[src/rtl/breadboard_pkg.sv]
// ---------------------------------------------------------------------------
// breadboard_pkg
// Shared definitions for the programmable truth-table block:
//   - default function-input count and function count
//   - sweep FSM state encoding
//   - helper returning the number of rows (2^K) of a K-input truth table
// ---------------------------------------------------------------------------
package breadboard_pkg;

    localparam int DEF_K = 4;
    localparam int DEF_F = 10;

    typedef enum logic [1:0] {
        IDLE  = 2'd0,
        SWEEP = 2'd1,
        DRAIN = 2'd2
    } state_t;

    // Number of rows in a K-input truth table.
    function automatic int numRows(input int k);
        return 1 << k;
    endfunction

endpackage

[src/rtl/lut_bank.sv]
// ---------------------------------------------------------------------------
// lut_bank
// F truth tables of 2^K bits each, held in registers.
// Ports:
//   i_clk   rising-edge clock
//   i_rst   synchronous active-high reset, clears every table
//   i_we    write strobe (caller guarantees i_sel < F when asserted)
//   i_sel   table index to write
//   i_data  new truth table, bit i = f(input == i)
//   i_idx   input vector to look up in all tables
//   o_bits  bit j = table j at row i_idx (combinational read)
// ---------------------------------------------------------------------------
module lut_bank
    import breadboard_pkg::*;
#(
    parameter int K  = DEF_K,
    parameter int F  = DEF_F,
    parameter int SW = (F > 1) ? $clog2(F) : 1
) (
    input  logic                    i_clk,
    input  logic                    i_rst,
    input  logic                    i_we,
    input  logic [SW-1:0]           i_sel,
    input  logic [numRows(K)-1:0]   i_data,
    input  logic [K-1:0]            i_idx,
    output logic [F-1:0]            o_bits
);

    localparam int N = numRows(K);

    logic [N-1:0] r_table [F];

    // Table storage. Writes are decoded per table so that the select width
    // never has to match the array depth exactly.
    always_ff @(posedge i_clk) begin
        if (i_rst) begin
            for (int j = 0; j < F; j++) begin
                r_table[j] <= '0;
            end
        end else begin
            for (int j = 0; j < F; j++) begin
                if (i_we && (i_sel == SW'(j))) begin
                    r_table[j] <= i_data;
                end
            end
        end
    end

    // Read one row across all tables. Because the tables are registers, a
    // same-cycle write is not yet visible here (read-before-write).
    always_comb begin
        o_bits = '0;
        for (int j = 0; j < F; j++) begin
            o_bits[j] = r_table[j][i_idx];
        end
    end

endmodule

[src/rtl/breadboard_lut_seq.sv]
// ---------------------------------------------------------------------------
// breadboard_lut_seq
// F run-time programmable K-input boolean functions with a registered
// evaluation path and a sweep engine that dumps every input combination.
// Ports:
//   i_clk, i_rst        clock, synchronous active-high reset
//   i_cfg_we/sel/data   truth-table write port (accepted only in IDLE)
//   o_cfg_err           one-cycle pulse after a rejected write
//   i_in_valid, i_in_vec  evaluate one vector (IDLE only)
//   i_start             begin a full sweep (IDLE only, beats i_in_valid)
//   o_busy              sweep in progress
//   o_done              pulse alongside the last sweep output
//   o_out_valid, o_out_vec, o_out_idx  registered result and its vector
// ---------------------------------------------------------------------------
module breadboard_lut_seq
    import breadboard_pkg::*;
#(
    parameter int K  = DEF_K,
    parameter int F  = DEF_F,
    parameter int SW = (F > 1) ? $clog2(F) : 1
) (
    input  logic                    i_clk,
    input  logic                    i_rst,
    input  logic                    i_cfg_we,
    input  logic [SW-1:0]           i_cfg_sel,
    input  logic [numRows(K)-1:0]   i_cfg_data,
    output logic                    o_cfg_err,
    input  logic                    i_in_valid,
    input  logic [K-1:0]            i_in_vec,
    input  logic                    i_start,
    output logic                    o_busy,
    output logic                    o_done,
    output logic                    o_out_valid,
    output logic [F-1:0]            o_out_vec,
    output logic [K-1:0]            o_out_idx
);

    // Counter is one bit wider than the index so the terminal value never
    // aliases with a wrapped index.
    localparam logic [K:0] LAST_ROW = (K+1)'(numRows(K) - 1);

    state_t         r_state;
    logic [K:0]     r_cnt;

    logic           w_selInRange;
    logic           w_writeEn;
    logic           w_evalEn;
    logic [K-1:0]   w_evalIdx;
    logic [F-1:0]   w_bits;

    // The select is widened by one bit so an F equal to 2^SW still compares
    // correctly instead of truncating to zero.
    always_comb begin
        w_selInRange = ({1'b0, i_cfg_sel} < (SW+1)'(F));
        w_writeEn    = i_cfg_we && (r_state == IDLE) && w_selInRange;
        w_evalEn     = (r_state == SWEEP) ||
                       ((r_state == IDLE) && i_in_valid && !i_start);
        w_evalIdx    = (r_state == SWEEP) ? r_cnt[K-1:0] : i_in_vec;
    end

    lut_bank #(
        .K  (K),
        .F  (F),
        .SW (SW)
    ) u_bank (
        .i_clk  (i_clk),
        .i_rst  (i_rst),
        .i_we   (w_writeEn),
        .i_sel  (i_cfg_sel),
        .i_data (i_cfg_data),
        .i_idx  (w_evalIdx),
        .o_bits (w_bits)
    );

    // Sweep FSM plus all output registers. done is raised on the edge that
    // enters DRAIN so it lines up with the final sweep output; reset drops
    // straight to IDLE so an aborted sweep never reports done.
    always_ff @(posedge i_clk) begin
        if (i_rst) begin
            r_state     <= IDLE;
            r_cnt       <= '0;
            o_cfg_err   <= 1'b0;
            o_busy      <= 1'b0;
            o_done      <= 1'b0;
            o_out_valid <= 1'b0;
            o_out_vec   <= '0;
            o_out_idx   <= '0;
        end else begin
            o_cfg_err   <= i_cfg_we && !w_writeEn;
            o_done      <= 1'b0;
            o_out_valid <= w_evalEn;
            if (w_evalEn) begin
                o_out_vec <= w_bits;
                o_out_idx <= w_evalIdx;
            end

            case (r_state)
                IDLE: begin
                    if (i_start) begin
                        r_state <= SWEEP;
                        r_cnt   <= '0;
                        o_busy  <= 1'b1;
                    end
                end
                SWEEP: begin
                    if (r_cnt == LAST_ROW) begin
                        r_state <= DRAIN;
                        r_cnt   <= '0;
                        o_done  <= 1'b1;
                    end else begin
                        r_cnt <= r_cnt + 1'b1;
                    end
                end
                DRAIN: begin
                    r_state <= IDLE;
                    o_busy  <= 1'b0;
                end
                default: begin
                    r_state <= IDLE;
                    o_busy  <= 1'b0;
                end
            endcase
        end
    end

endmodule

[config.mk]
export PLATFORM = ihp-sg13g2
export DESIGN_NAME = breadboard_lut_seq
export DESIGN_NICKNAME = d
export VERILOG_FILES = /design/src/rtl/breadboard_pkg.sv /design/src/rtl/lut_bank.sv /design/src/rtl/breadboard_lut_seq.sv
export SDC_FILE = /design/constraint.sdc
export NUM_CORES = 1
export LEC_CHECK = 0
export BUFFER_PORTS_ARGS = -buffer_cell sg13g2_buf_2
export CAP_MARGIN = 10
export CORE_MARGIN = 20
export CORE_UTILIZATION = 45
export CTS_BUF_LIST = sg13g2_buf_8 sg13g2_buf_16
export DETAILED_ROUTE_END_ITERATION = 12
export PLACE_DENSITY = 0.68
export SYNTH_ARGS = -nofsm -noshare
export SYNTH_HDL_FRONTEND = slang
export SYNTH_HIERARCHICAL = 1
export SYNTH_SLANG_ARGS = --single-unit
[constraint.sdc]
create_clock -name i_clk -period 2.3 [get_ports i_clk]
set_clock_uncertainty 0.05 [all_clocks]
set_input_delay 0.69 -clock i_clk [delete_from_list [all_inputs] [get_ports i_clk]]
set_output_delay 0.69 -clock i_clk [all_outputs]
set_load 0.03 [all_outputs]
==> results.ini, run 1 <==
[status]
status = complete, but fails checks
violations = fanout limit

[layout]
antennaDiodeCount = 0
layout.nets = 1108
syn2layout_area_growth_pct = 18.4
drive_gt1_share_pct = 12.0
final_common_cell = nor2b_1
layout_common_cells = nor2b_1, dfrbpq_1, tiehi
fin_util_pct = 54.6

[floorplan]
rows = 51
core_sq_mm = 0.0379
start_util_pct = 46.2
fp.dieW_um = 237
ios = 47
die_h_um = 237
die_area_sq_mm = 0.0563
nWellTaps = 0

[cts]
cts-resized-gates = 0
cts_sinks = 185
cts_buffer_depth = 3
numCtsBuffers = 49
cts_tree = done
clk_pin_slew_worst_paths_ns = 0.03
cts_max_level = 5
clkLatencyLatePin_ns = 0.37
cts_root_buf = buf_8
postCtsSetupBuffers = 0
ctsHoldBuffers = 0

[hold_path]
worstHoldEndpoint = o_busy$_SDFFE_PP0P_
hold_class = reg -> reg
hp-start = o_busy$_SDFFE_PP0P_
hold_depth = 2

[grt]
grt_max_degree = 17
grt_use_total_pct = 7.40
gr-total-overflow = 0
antenna_found_initial = 0
grt_pass1_vias = 6757
grt_pass1_wl_um = 47300

[sta]
fmax_mhz = 518
setup_violations = 0
fin_crit_ns = 1.93
slew_headroom_pct = 79.1
rsz0062_at_grt = no
fin_crit_sh_pct = 84.0
drv_fanout = 1
hold_viol = 0
worstMarginPinSlew_ns = 0.525
tns_ns = 0
slew_viol_final = 0

[synthesis]
synth_seq_cells = 185
syn_inst = 778
synth-seq-area-share_pct = 51.8
synth_cell_type_count = 34
yosys_warnings = 4
synth_area_sq_mm = 0.0175
synth_area_per_cell_sq_um = 22.5

[run]
maxCapViolCount = 0

[critical_path]
start_kind = input port
worst-path-max-fanout = 7
arrival_ns = 2.13
r2r_slack_ns = 0.39
r2r-start = r_state[1]$_SDFFE_PP0P_
end_kind = register
path_class = in -> reg
r2r_end = o_out_vec[0]$_SDFFE_PP0P_
reg2reg_depth = 9
cp_data_required_time_ns = 2.50

[detailed_routing]
vias = 6169
ant_nets = 0
avgRoutedWirePerCell_um = 28.5
drtIter0Drc = 186
routed_wl_um = 30900
drcViolationCount = 0
drt-pass1-iter-count = 4
viasPerCell = 5.69

[power_and_ir_drop]
finalPower_mw = 7.94
p_per_area_mw_per_mm2 = 383
peakVddDrop_v = 0.00492
leakage_nw = 1210

[place]
port_buffers = 46
place_hpwl_um = 23400
gp_congestion = 0.478

==> report_power, final <==
| part | switching [mW] | internal [mW] |
|---|---|---|
| combinational | 0.223 | 0.207 |
| clock | 1.03 | 2.07 |
| sequential | 0.0110 | 4.40 |
| total | 1.26 | 6.68 |
==> worst max path at each step <==
stage | start | endpoint | cells after the start | slack, ns
CTS | i_cfg_sel[2] | u_bank/r_table[4][8]$_SDFFCE_PN0P_ | 7 | 0.33
finish | i_cfg_sel[2] | u_bank/r_table[4][8]$_SDFFCE_PN0P_ | 7 | 0.37
global route | i_cfg_sel[2] | u_bank/r_table[4][8]$_SDFFCE_PN0P_ | 7 | 0.22
global placement | i_cfg_sel[2] | u_bank/r_table[4][9]$_SDFFCE_PN0P_ | 7 | 0.003
detailed placement | i_cfg_sel[2] | u_bank/r_table[4][8]$_SDFFCE_PN0P_ | 7 | -0.05
floorplan | i_in_vec[2] | o_out_vec[7]$_SDFFE_PP0P_ | 10 | 0.37
==> logic make-up after synthesis <==
logic type	synth area share, %
other	0.0829
multiplexers	26.8
flip-flops	51.8
AND/OR/NAND/NOR	13.1
buffers and inverters	6.10
AO/OA/AOI/OAI	2.14
==> cell type report <==
cell class / instances / area (sq um)
Sequential cell: 185 / 9060
Timing Repair Buffer: 145 / 1310
Fill cell: 1977 / 17200
Tie cell: 185 / 1340
Multi-Input combinational cell: 494 / 7360
Clock buffer: 49 / 1500
Inverter: 19 / 109
Clock inverter: 7 / 38.1
==> metrics by stage <==
stage | instances | hold slack [ns] | instance area [sq um] | setup slack, ns
after floorplan | 961 | 0.225 | 18800 | 0.371
after global placement | 1028 | 0.222 | 19200 | 0.00252
after detailed placement | 1028 | 0.233 | 19200 | -0.0483
after CTS | 1084 | 0.240 | 20700 | 0.326
after global routing | 1084 | 0.266 | 20700 | 0.224
final | 1084 | 0.233 | 20700 | 0.369
==> registers in the layout (all words and copies together), names as in the netlist <==
| register | count |
|---|---|
| o_out_vec | 10 |
| o_done | 1 |
| o_cfg_err | 1 |
| o_busy | 1 |
| r_cnt | 5 |
| u_bank/r_table | 160 |
| o_out_valid | 1 |
| o_out_idx | 4 |
| r_state | 2 |
==> synth_stat cells <==
cell type  number  area (sq um)
nor2b_1       191          1730
nor3_1          6          54.4
nor2_1          9          65.3
a221oi_1        4          58.1
buf_1          45           327
nor2b_2         1          12.7
nand2_1        11          79.8
buf_8           6           142
o21ai_1         5          45.4
a21oi_2         1          14.5
nand3b_1        1          12.7
a21oi_1         2          18.1
and4_1          2          29.0
and3_1          1          12.7
buf_16          5           227
or4_1           1          14.5
a22oi_1        22           239
mux2_2          5          99.8
nand4_1         7          76.2
buf_4          12           174
nand2b_2        1          14.5
nand2b_1        2          18.1
buf_2          10          90.7
mux4_1         40          1520
mux2_1        169          3070
inv_1          18          98.0
tiehi           2          14.5
or2_1           1          9.07
inv_4           1          10.9
and2_1          2          18.1
dfrbpq_1      185          9060
nor4_1          3          32.7
nand3_1         3          27.2
nor4_2          4          87.1
==> metal layers <==
layer   wire length [um]  up-vias  track usage [%]
Metal1                 -     3322                -
Metal3             14900       61             13.0
Metal2             15700     2784             16.9
Metal4               300        2                0
Metal5                 7        -                0
==> worst max-delay path, cell delays in order <==
cell and delay (ns):
buf_2 0.09, o21ai_1 0.11, and4_1 0.20, nor2b_2 0.18
nand4_1 0.48, buf_2 0.23, mux2_1 0.15
No activity file was read; power rests on OpenSTA's default activity.
==> inputs of run 2 (changes only) <==
- PLACE_DENSITY: 0.68 -> 0.71
- clock period: 2.3 -> 1.58 ns (I/O delays scaled with it)
==> run 2 against run 1 <==
Effect of this change: hold slack got worse by 0.027 ns; global-route usage increased by 0.61 points; critical path depth increased by 2; the run ends with fanout limit, setup timing unresolved; highest routed layer unchanged; sequential power rose by 46%; clock power grew 46%; wire length increased by 8.1%; non-clock buffer count rose by 48; combinational power grew 77%.
==> results.ini, run 2 (same netlist as run 1, synthesis figures left out) <==
[power_and_ir_drop]
power_frac_seq_pct = 54.8
power.internal_mw = 9.83
pwr-share-comb_pct = 6.5
sw_frac_of_total_pct = 16.1
p_per_area_mw_per_mm2 = 533
clockPowerShare_pct = 38.7
p_switching_mw = 1.88
finalPower_mw = 11.7
peakVddDrop_v = 0.00896
leakage_nw = 1160

[sta]
slew_viol_final = 0
fin_crit_sh_pct = 102
slew_headroom_pct = 88.8
setup_violations = 31
drv_fanout = 1
setup_ws_ns = -0.0350
holdWs_ns = 0.206
tns_ns = -0.570
hold_viol = 0
fmax_mhz = 619
fin_crit_ns = 1.61
worstMarginPinSlew_ns = 0.282
rsz0062_at_grt = yes

[detailed_routing]
drt-pass1-iter-count = 4
drcViolationCount = 0
avgRoutedWirePerCell_um = 29.5
viasPerCell = 5.76
drtIter0Drc = 288
vias = 6524
ant_nets = 0
routed_wl_um = 33400

[floorplan]
nWellTaps = 0
rows = 51
ios = 47
die_area_sq_mm = 0.0563
die_h_um = 237
start_util_pct = 46.2
fp.dieW_um = 237
core_sq_mm = 0.0379

[grt]
grt_use_total_pct = 8.01
gr-total-overflow = 0
grt_pass1_wl_um = 50900
grt_max_degree = 17
antenna_found_initial = 0
grt_pass1_vias = 7136

[critical_path]
worst-path-max-fanout = 8
cp_data_required_time_ns = 1.78
path_class = in -> reg
path_buf_inv = 4
end_kind = register
arrival_ns = 1.82
worst_path_largest_cell_delay_ns = 0.29
crit_chain = buf_16, o21ai_1, and4_2, nand3b_1, buf_4, nor4_2, buf_2, buf_8, mux2_1
r2r-start = r_state[1]$_SDFFE_PP0P_
startpoint = i_cfg_sel[2]
start_kind = input port
path_delay_family = simple AND/OR/NAND/NOR gates
slowest_stage = and4_2

[place]
place_hpwl_um = 25100
gp_congestion = 0.484
port_buffers = 46
dp.cells = 1058

[hold_path]
hp-start = i_cfg_we
hold_class = in -> reg

[status]
violations = fanout limit, setup timing
status = complete, but fails checks

[cts]
numCtsBuffers = 49
cts_sinks = 185
cts_buffer_depth = 3
cts_tree = done
clk_pin_slew_worst_paths_ns = 0.03
clkLatencyLatePin_ns = 0.38
cts_root_buf = buf_8
cts_max_level = 5

[layout]
fin_util_pct = 57.9
drive_gt1_share_pct = 16.6
antennaDiodeCount = 0
layout_top_registers = u_bank/r_table x160, o_out_vec x10, r_cnt x5
final_common_cell = nor2b_1
fin_cells = 1132
layout.nets = 1156
layout_common_cells = nor2b_1, tiehi, dfrbpq_1
fillers = 1902
largest_register_ffs = 160
top_register = u_bank/r_table
syn2layout_area_growth_pct = 25.5

[run]
maxCapViolCount = 0

==> run 2: power groups by stage <==
| stage | sequential (mW) | clock [mW] | combinational, mW |
|---|---|---|---|
| detailed placement | 6.47 | 0 | 0.684 |
| finish | 6.42 | 4.53 | 0.764 |
| global route | 6.42 | 4.76 | 0.815 |
| floorplan | 6.48 | 0 | 0.474 |
| CTS | 6.42 | 4.56 | 0.739 |
| global placement | 6.47 | 0 | 0.678 |
==> run 2: final cells by class <==
class / instances / area (sq um) / share of cell area, %
clock buffer: 49 / 1500 / 6.84
tie: 185 / 1340 / 6.11
clock inverter: 7 / 38.1 / 0.173
multi-input combinational: 494 / 7380 / 33.6
inverter: 19 / 116 / 0.528
timing repair buffer: 193 / 2530 / 11.5
sequential: 185 / 9070 / 41.2
==> run 2: worst reg2reg max path, stage by stage (launching register included) <==
cell      delay, ns
dfrbpq_2       0.18
nand2b_2       0.13
mux2_2         0.19
inv_4          0.04
buf_16         0.08
buf_1          0.09
buf_8          0.10
mux4_1         0.23
a22oi_1        0.11
nand2_1        0.08
nor2b_2        0.09
mux2_1         0.11
==> run 2: per-stage QoR <==
stage               area (sq um)  setup slack, ns
floorplan                  19000          -0.0293
CTS                        21700          -0.0226
detailed placement         19800           -0.504
finish                     22000          -0.0350
global route               22000          -0.0911
global placement           19800           -0.526
==> run 2: path summary, 6_finish.rpt <==
kind / cells after the start / slack (ns) / endpoint
hold / removal: 3 / 0.21 / o_cfg_err$_SDFF_PP0_
setup / recovery: 9 / -0.03 / u_bank/r_table[3][14]$_SDFFCE_PN0P_
setup reg to reg: 11 / -0.01 / o_out_vec[9]$_SDFFE_PP0P_
hold reg to reg: 2 / 0.25 / o_busy$_SDFFE_PP0P_
==> run 2: what timing repair did <==
action                                  4_1_cts  5_1_grt
pin swaps                                    24       22
endpoints found under the setup margin      167      125
gates resized for setup                      19       29
hold buffers                                  0        0
setup buffers                                11        9
==> run 2: routing by layer <==
layer	routed length (um)	vias up	track usage, %	part of all wire [%]
Metal5	15	-	0	0.045
Metal4	542	2	0	1.6
Metal3	15500	96	13.5	46
Metal2	17300	3004	19.1	52
Metal1	-	3422	-	-
==> inputs of run 3 (changes only) <==
- SKIP_CTS_REPAIR_TIMING: unset -> 1
==> run 3 against run 2 <==
Effect of this change: cell count grew 0.35%; setup slack lost 0.061 ns; critical endpoint is now u_bank/r_table[3][1]$_SDFFCE_PN0P_; combinational power shrank 0.9%; largest power group unchanged; the run still ends with fanout limit, setup timing unresolved; via count grew 0.71%; sequential share of layout area grew 0.12 points; wire length shrank 0.16%; clock power is essentially flat; highest routed layer unchanged.
==> results.ini, run 3 (same netlist as run 1, synthesis figures left out) <==
[floorplan]
die_area_sq_mm = 0.0563
start_util_pct = 46.2
die_h_um = 237
rows = 51
fp.dieW_um = 237
core_sq_mm = 0.0379
ios = 47
nWellTaps = 0

[status]
status = complete, but fails checks
violations = fanout limit, setup timing

[layout]
fillers = 1921
drive_gt1_share_pct = 16.2
top_register = u_bank/r_table
layout_top_registers = u_bank/r_table x160, o_out_vec x10, r_cnt x5
largest_register_ffs = 160
antennaDiodeCount = 0
fin_util_pct = 57.8
layout.nets = 1160
layout_common_cells = nor2b_1, tiehi, dfrbpq_1
final_common_cell = nor2b_1
syn2layout_area_growth_pct = 25.2

[place]
port_buffers = 46
place_hpwl_um = 25100
gp_congestion = 0.484

[detailed_routing]
routed_wl_um = 33300
avgRoutedWirePerCell_um = 29.3
ant_nets = 0
drt-pass1-iter-count = 4
drcViolationCount = 0
viasPerCell = 5.78
drtIter0Drc = 244
vias = 6570

[grt]
grt_pass1_wl_um = 50500
grt_use_total_pct = 7.96
grt_pass1_vias = 7090
grt_max_degree = 17
gr-total-overflow = 0
antenna_found_initial = 0

[cts]
cts_sinks = 185
cts_root_buf = buf_8
clkLatencyLatePin_ns = 0.38
numCtsBuffers = 49
cts_max_level = 5
cts_tree = done
cts_buffer_depth = 3
clk_pin_slew_worst_paths_ns = 0.03

[hold_path]
hold_class = in -> reg

[sta]
fin_crit_sh_pct = 106
fin_crit_ns = 1.68
slew_headroom_pct = 88.5
worstMarginPinSlew_ns = 0.288
hold_viol = 0
setup_ws_ns = -0.0958
setup_violations = 82
fmax_mhz = 597
tns_ns = -2.93
slew_viol_final = 0
rsz0062_at_grt = yes
drv_fanout = 1

[power_and_ir_drop]
finalPower_mw = 11.7
p_per_area_mw_per_mm2 = 534
leakage_nw = 1160
peakVddDrop_v = 0.00896

[run]
maxCapViolCount = 0

[critical_path]
start_kind = input port
cp_data_required_time_ns = 1.79
path_class = in -> reg
worst-path-max-fanout = 5
arrival_ns = 1.88
end_kind = register

## run 3: critical path: stages
cell	delay, ns
buf_16	0.06
o21ai_1	0.25
and4_2	0.30
nand3b_1	0.11
buf_4	0.10
nor4_2	0.23
buf_4	0.20
mux2_1	0.17
## run 3: per-layer routing
metal   wire length (um)  vias to the layer above  GRT usage, %
Metal5                25                        -             0
Metal4               722                        5             0
Metal3             15600                       93          13.6
Metal2             17000                     3045          18.7
Metal1                 -                     3427             -
## run 3: through the flow
| step | hold WS, ns | instance area [sq um] | instances | setup WS (ns) |
|---|---|---|---|---|
| final | 0.205 | 21900 | 1136 | -0.0958 |
| after global routing | 0.153 | 21900 | 1136 | -0.125 |
| after CTS | 0.180 | 21300 | 1114 | -0.154 |
| after detailed placement | 0.240 | 19800 | 1058 | -0.504 |
| after global placement | 0.227 | 19800 | 1058 | -0.526 |
| after floorplan | 0.225 | 19000 | 961 | -0.0293 |
## run 3: final timing paths
| path | start | cells after the start | end | slack (ns) |
|---|---|---|---|---|
| setup / recovery | i_cfg_sel[1] | 8 | u_bank/r_table[3][1]$_SDFFCE_PN0P_ | -0.1 |
| hold / removal | i_cfg_we | 3 | o_cfg_err$_SDFF_PP0_ | 0.21 |
| setup reg to reg | r_state[0]$_SDFFE_PP0P_ | 9 | u_bank/r_table[3][1]$_SDFFCE_PN0P_ | -0.04 |
| hold reg to reg | o_busy$_SDFFE_PP0P_ | 2 | o_busy$_SDFFE_PP0P_ | 0.25 |
## run 3: cell type report
type | count | area [sq um] | area share, %
Tie cell | 185 | 1340 | 6.13
Inverter | 19 | 111 | 0.505
Clock buffer | 49 | 1500 | 6.86
Clock inverter | 7 | 38.1 | 0.174
Timing Repair Buffer | 197 | 2490 | 11.3
Multi-Input combinational cell | 494 | 7370 | 33.6
Sequential cell | 185 | 9070 | 41.4
## run 3: report_power, final
part	internal [mW]	switching, mW
logic	0.408	0.349
registers	6.40	0.0166
clock network	3.02	1.51
total	9.83	1.88
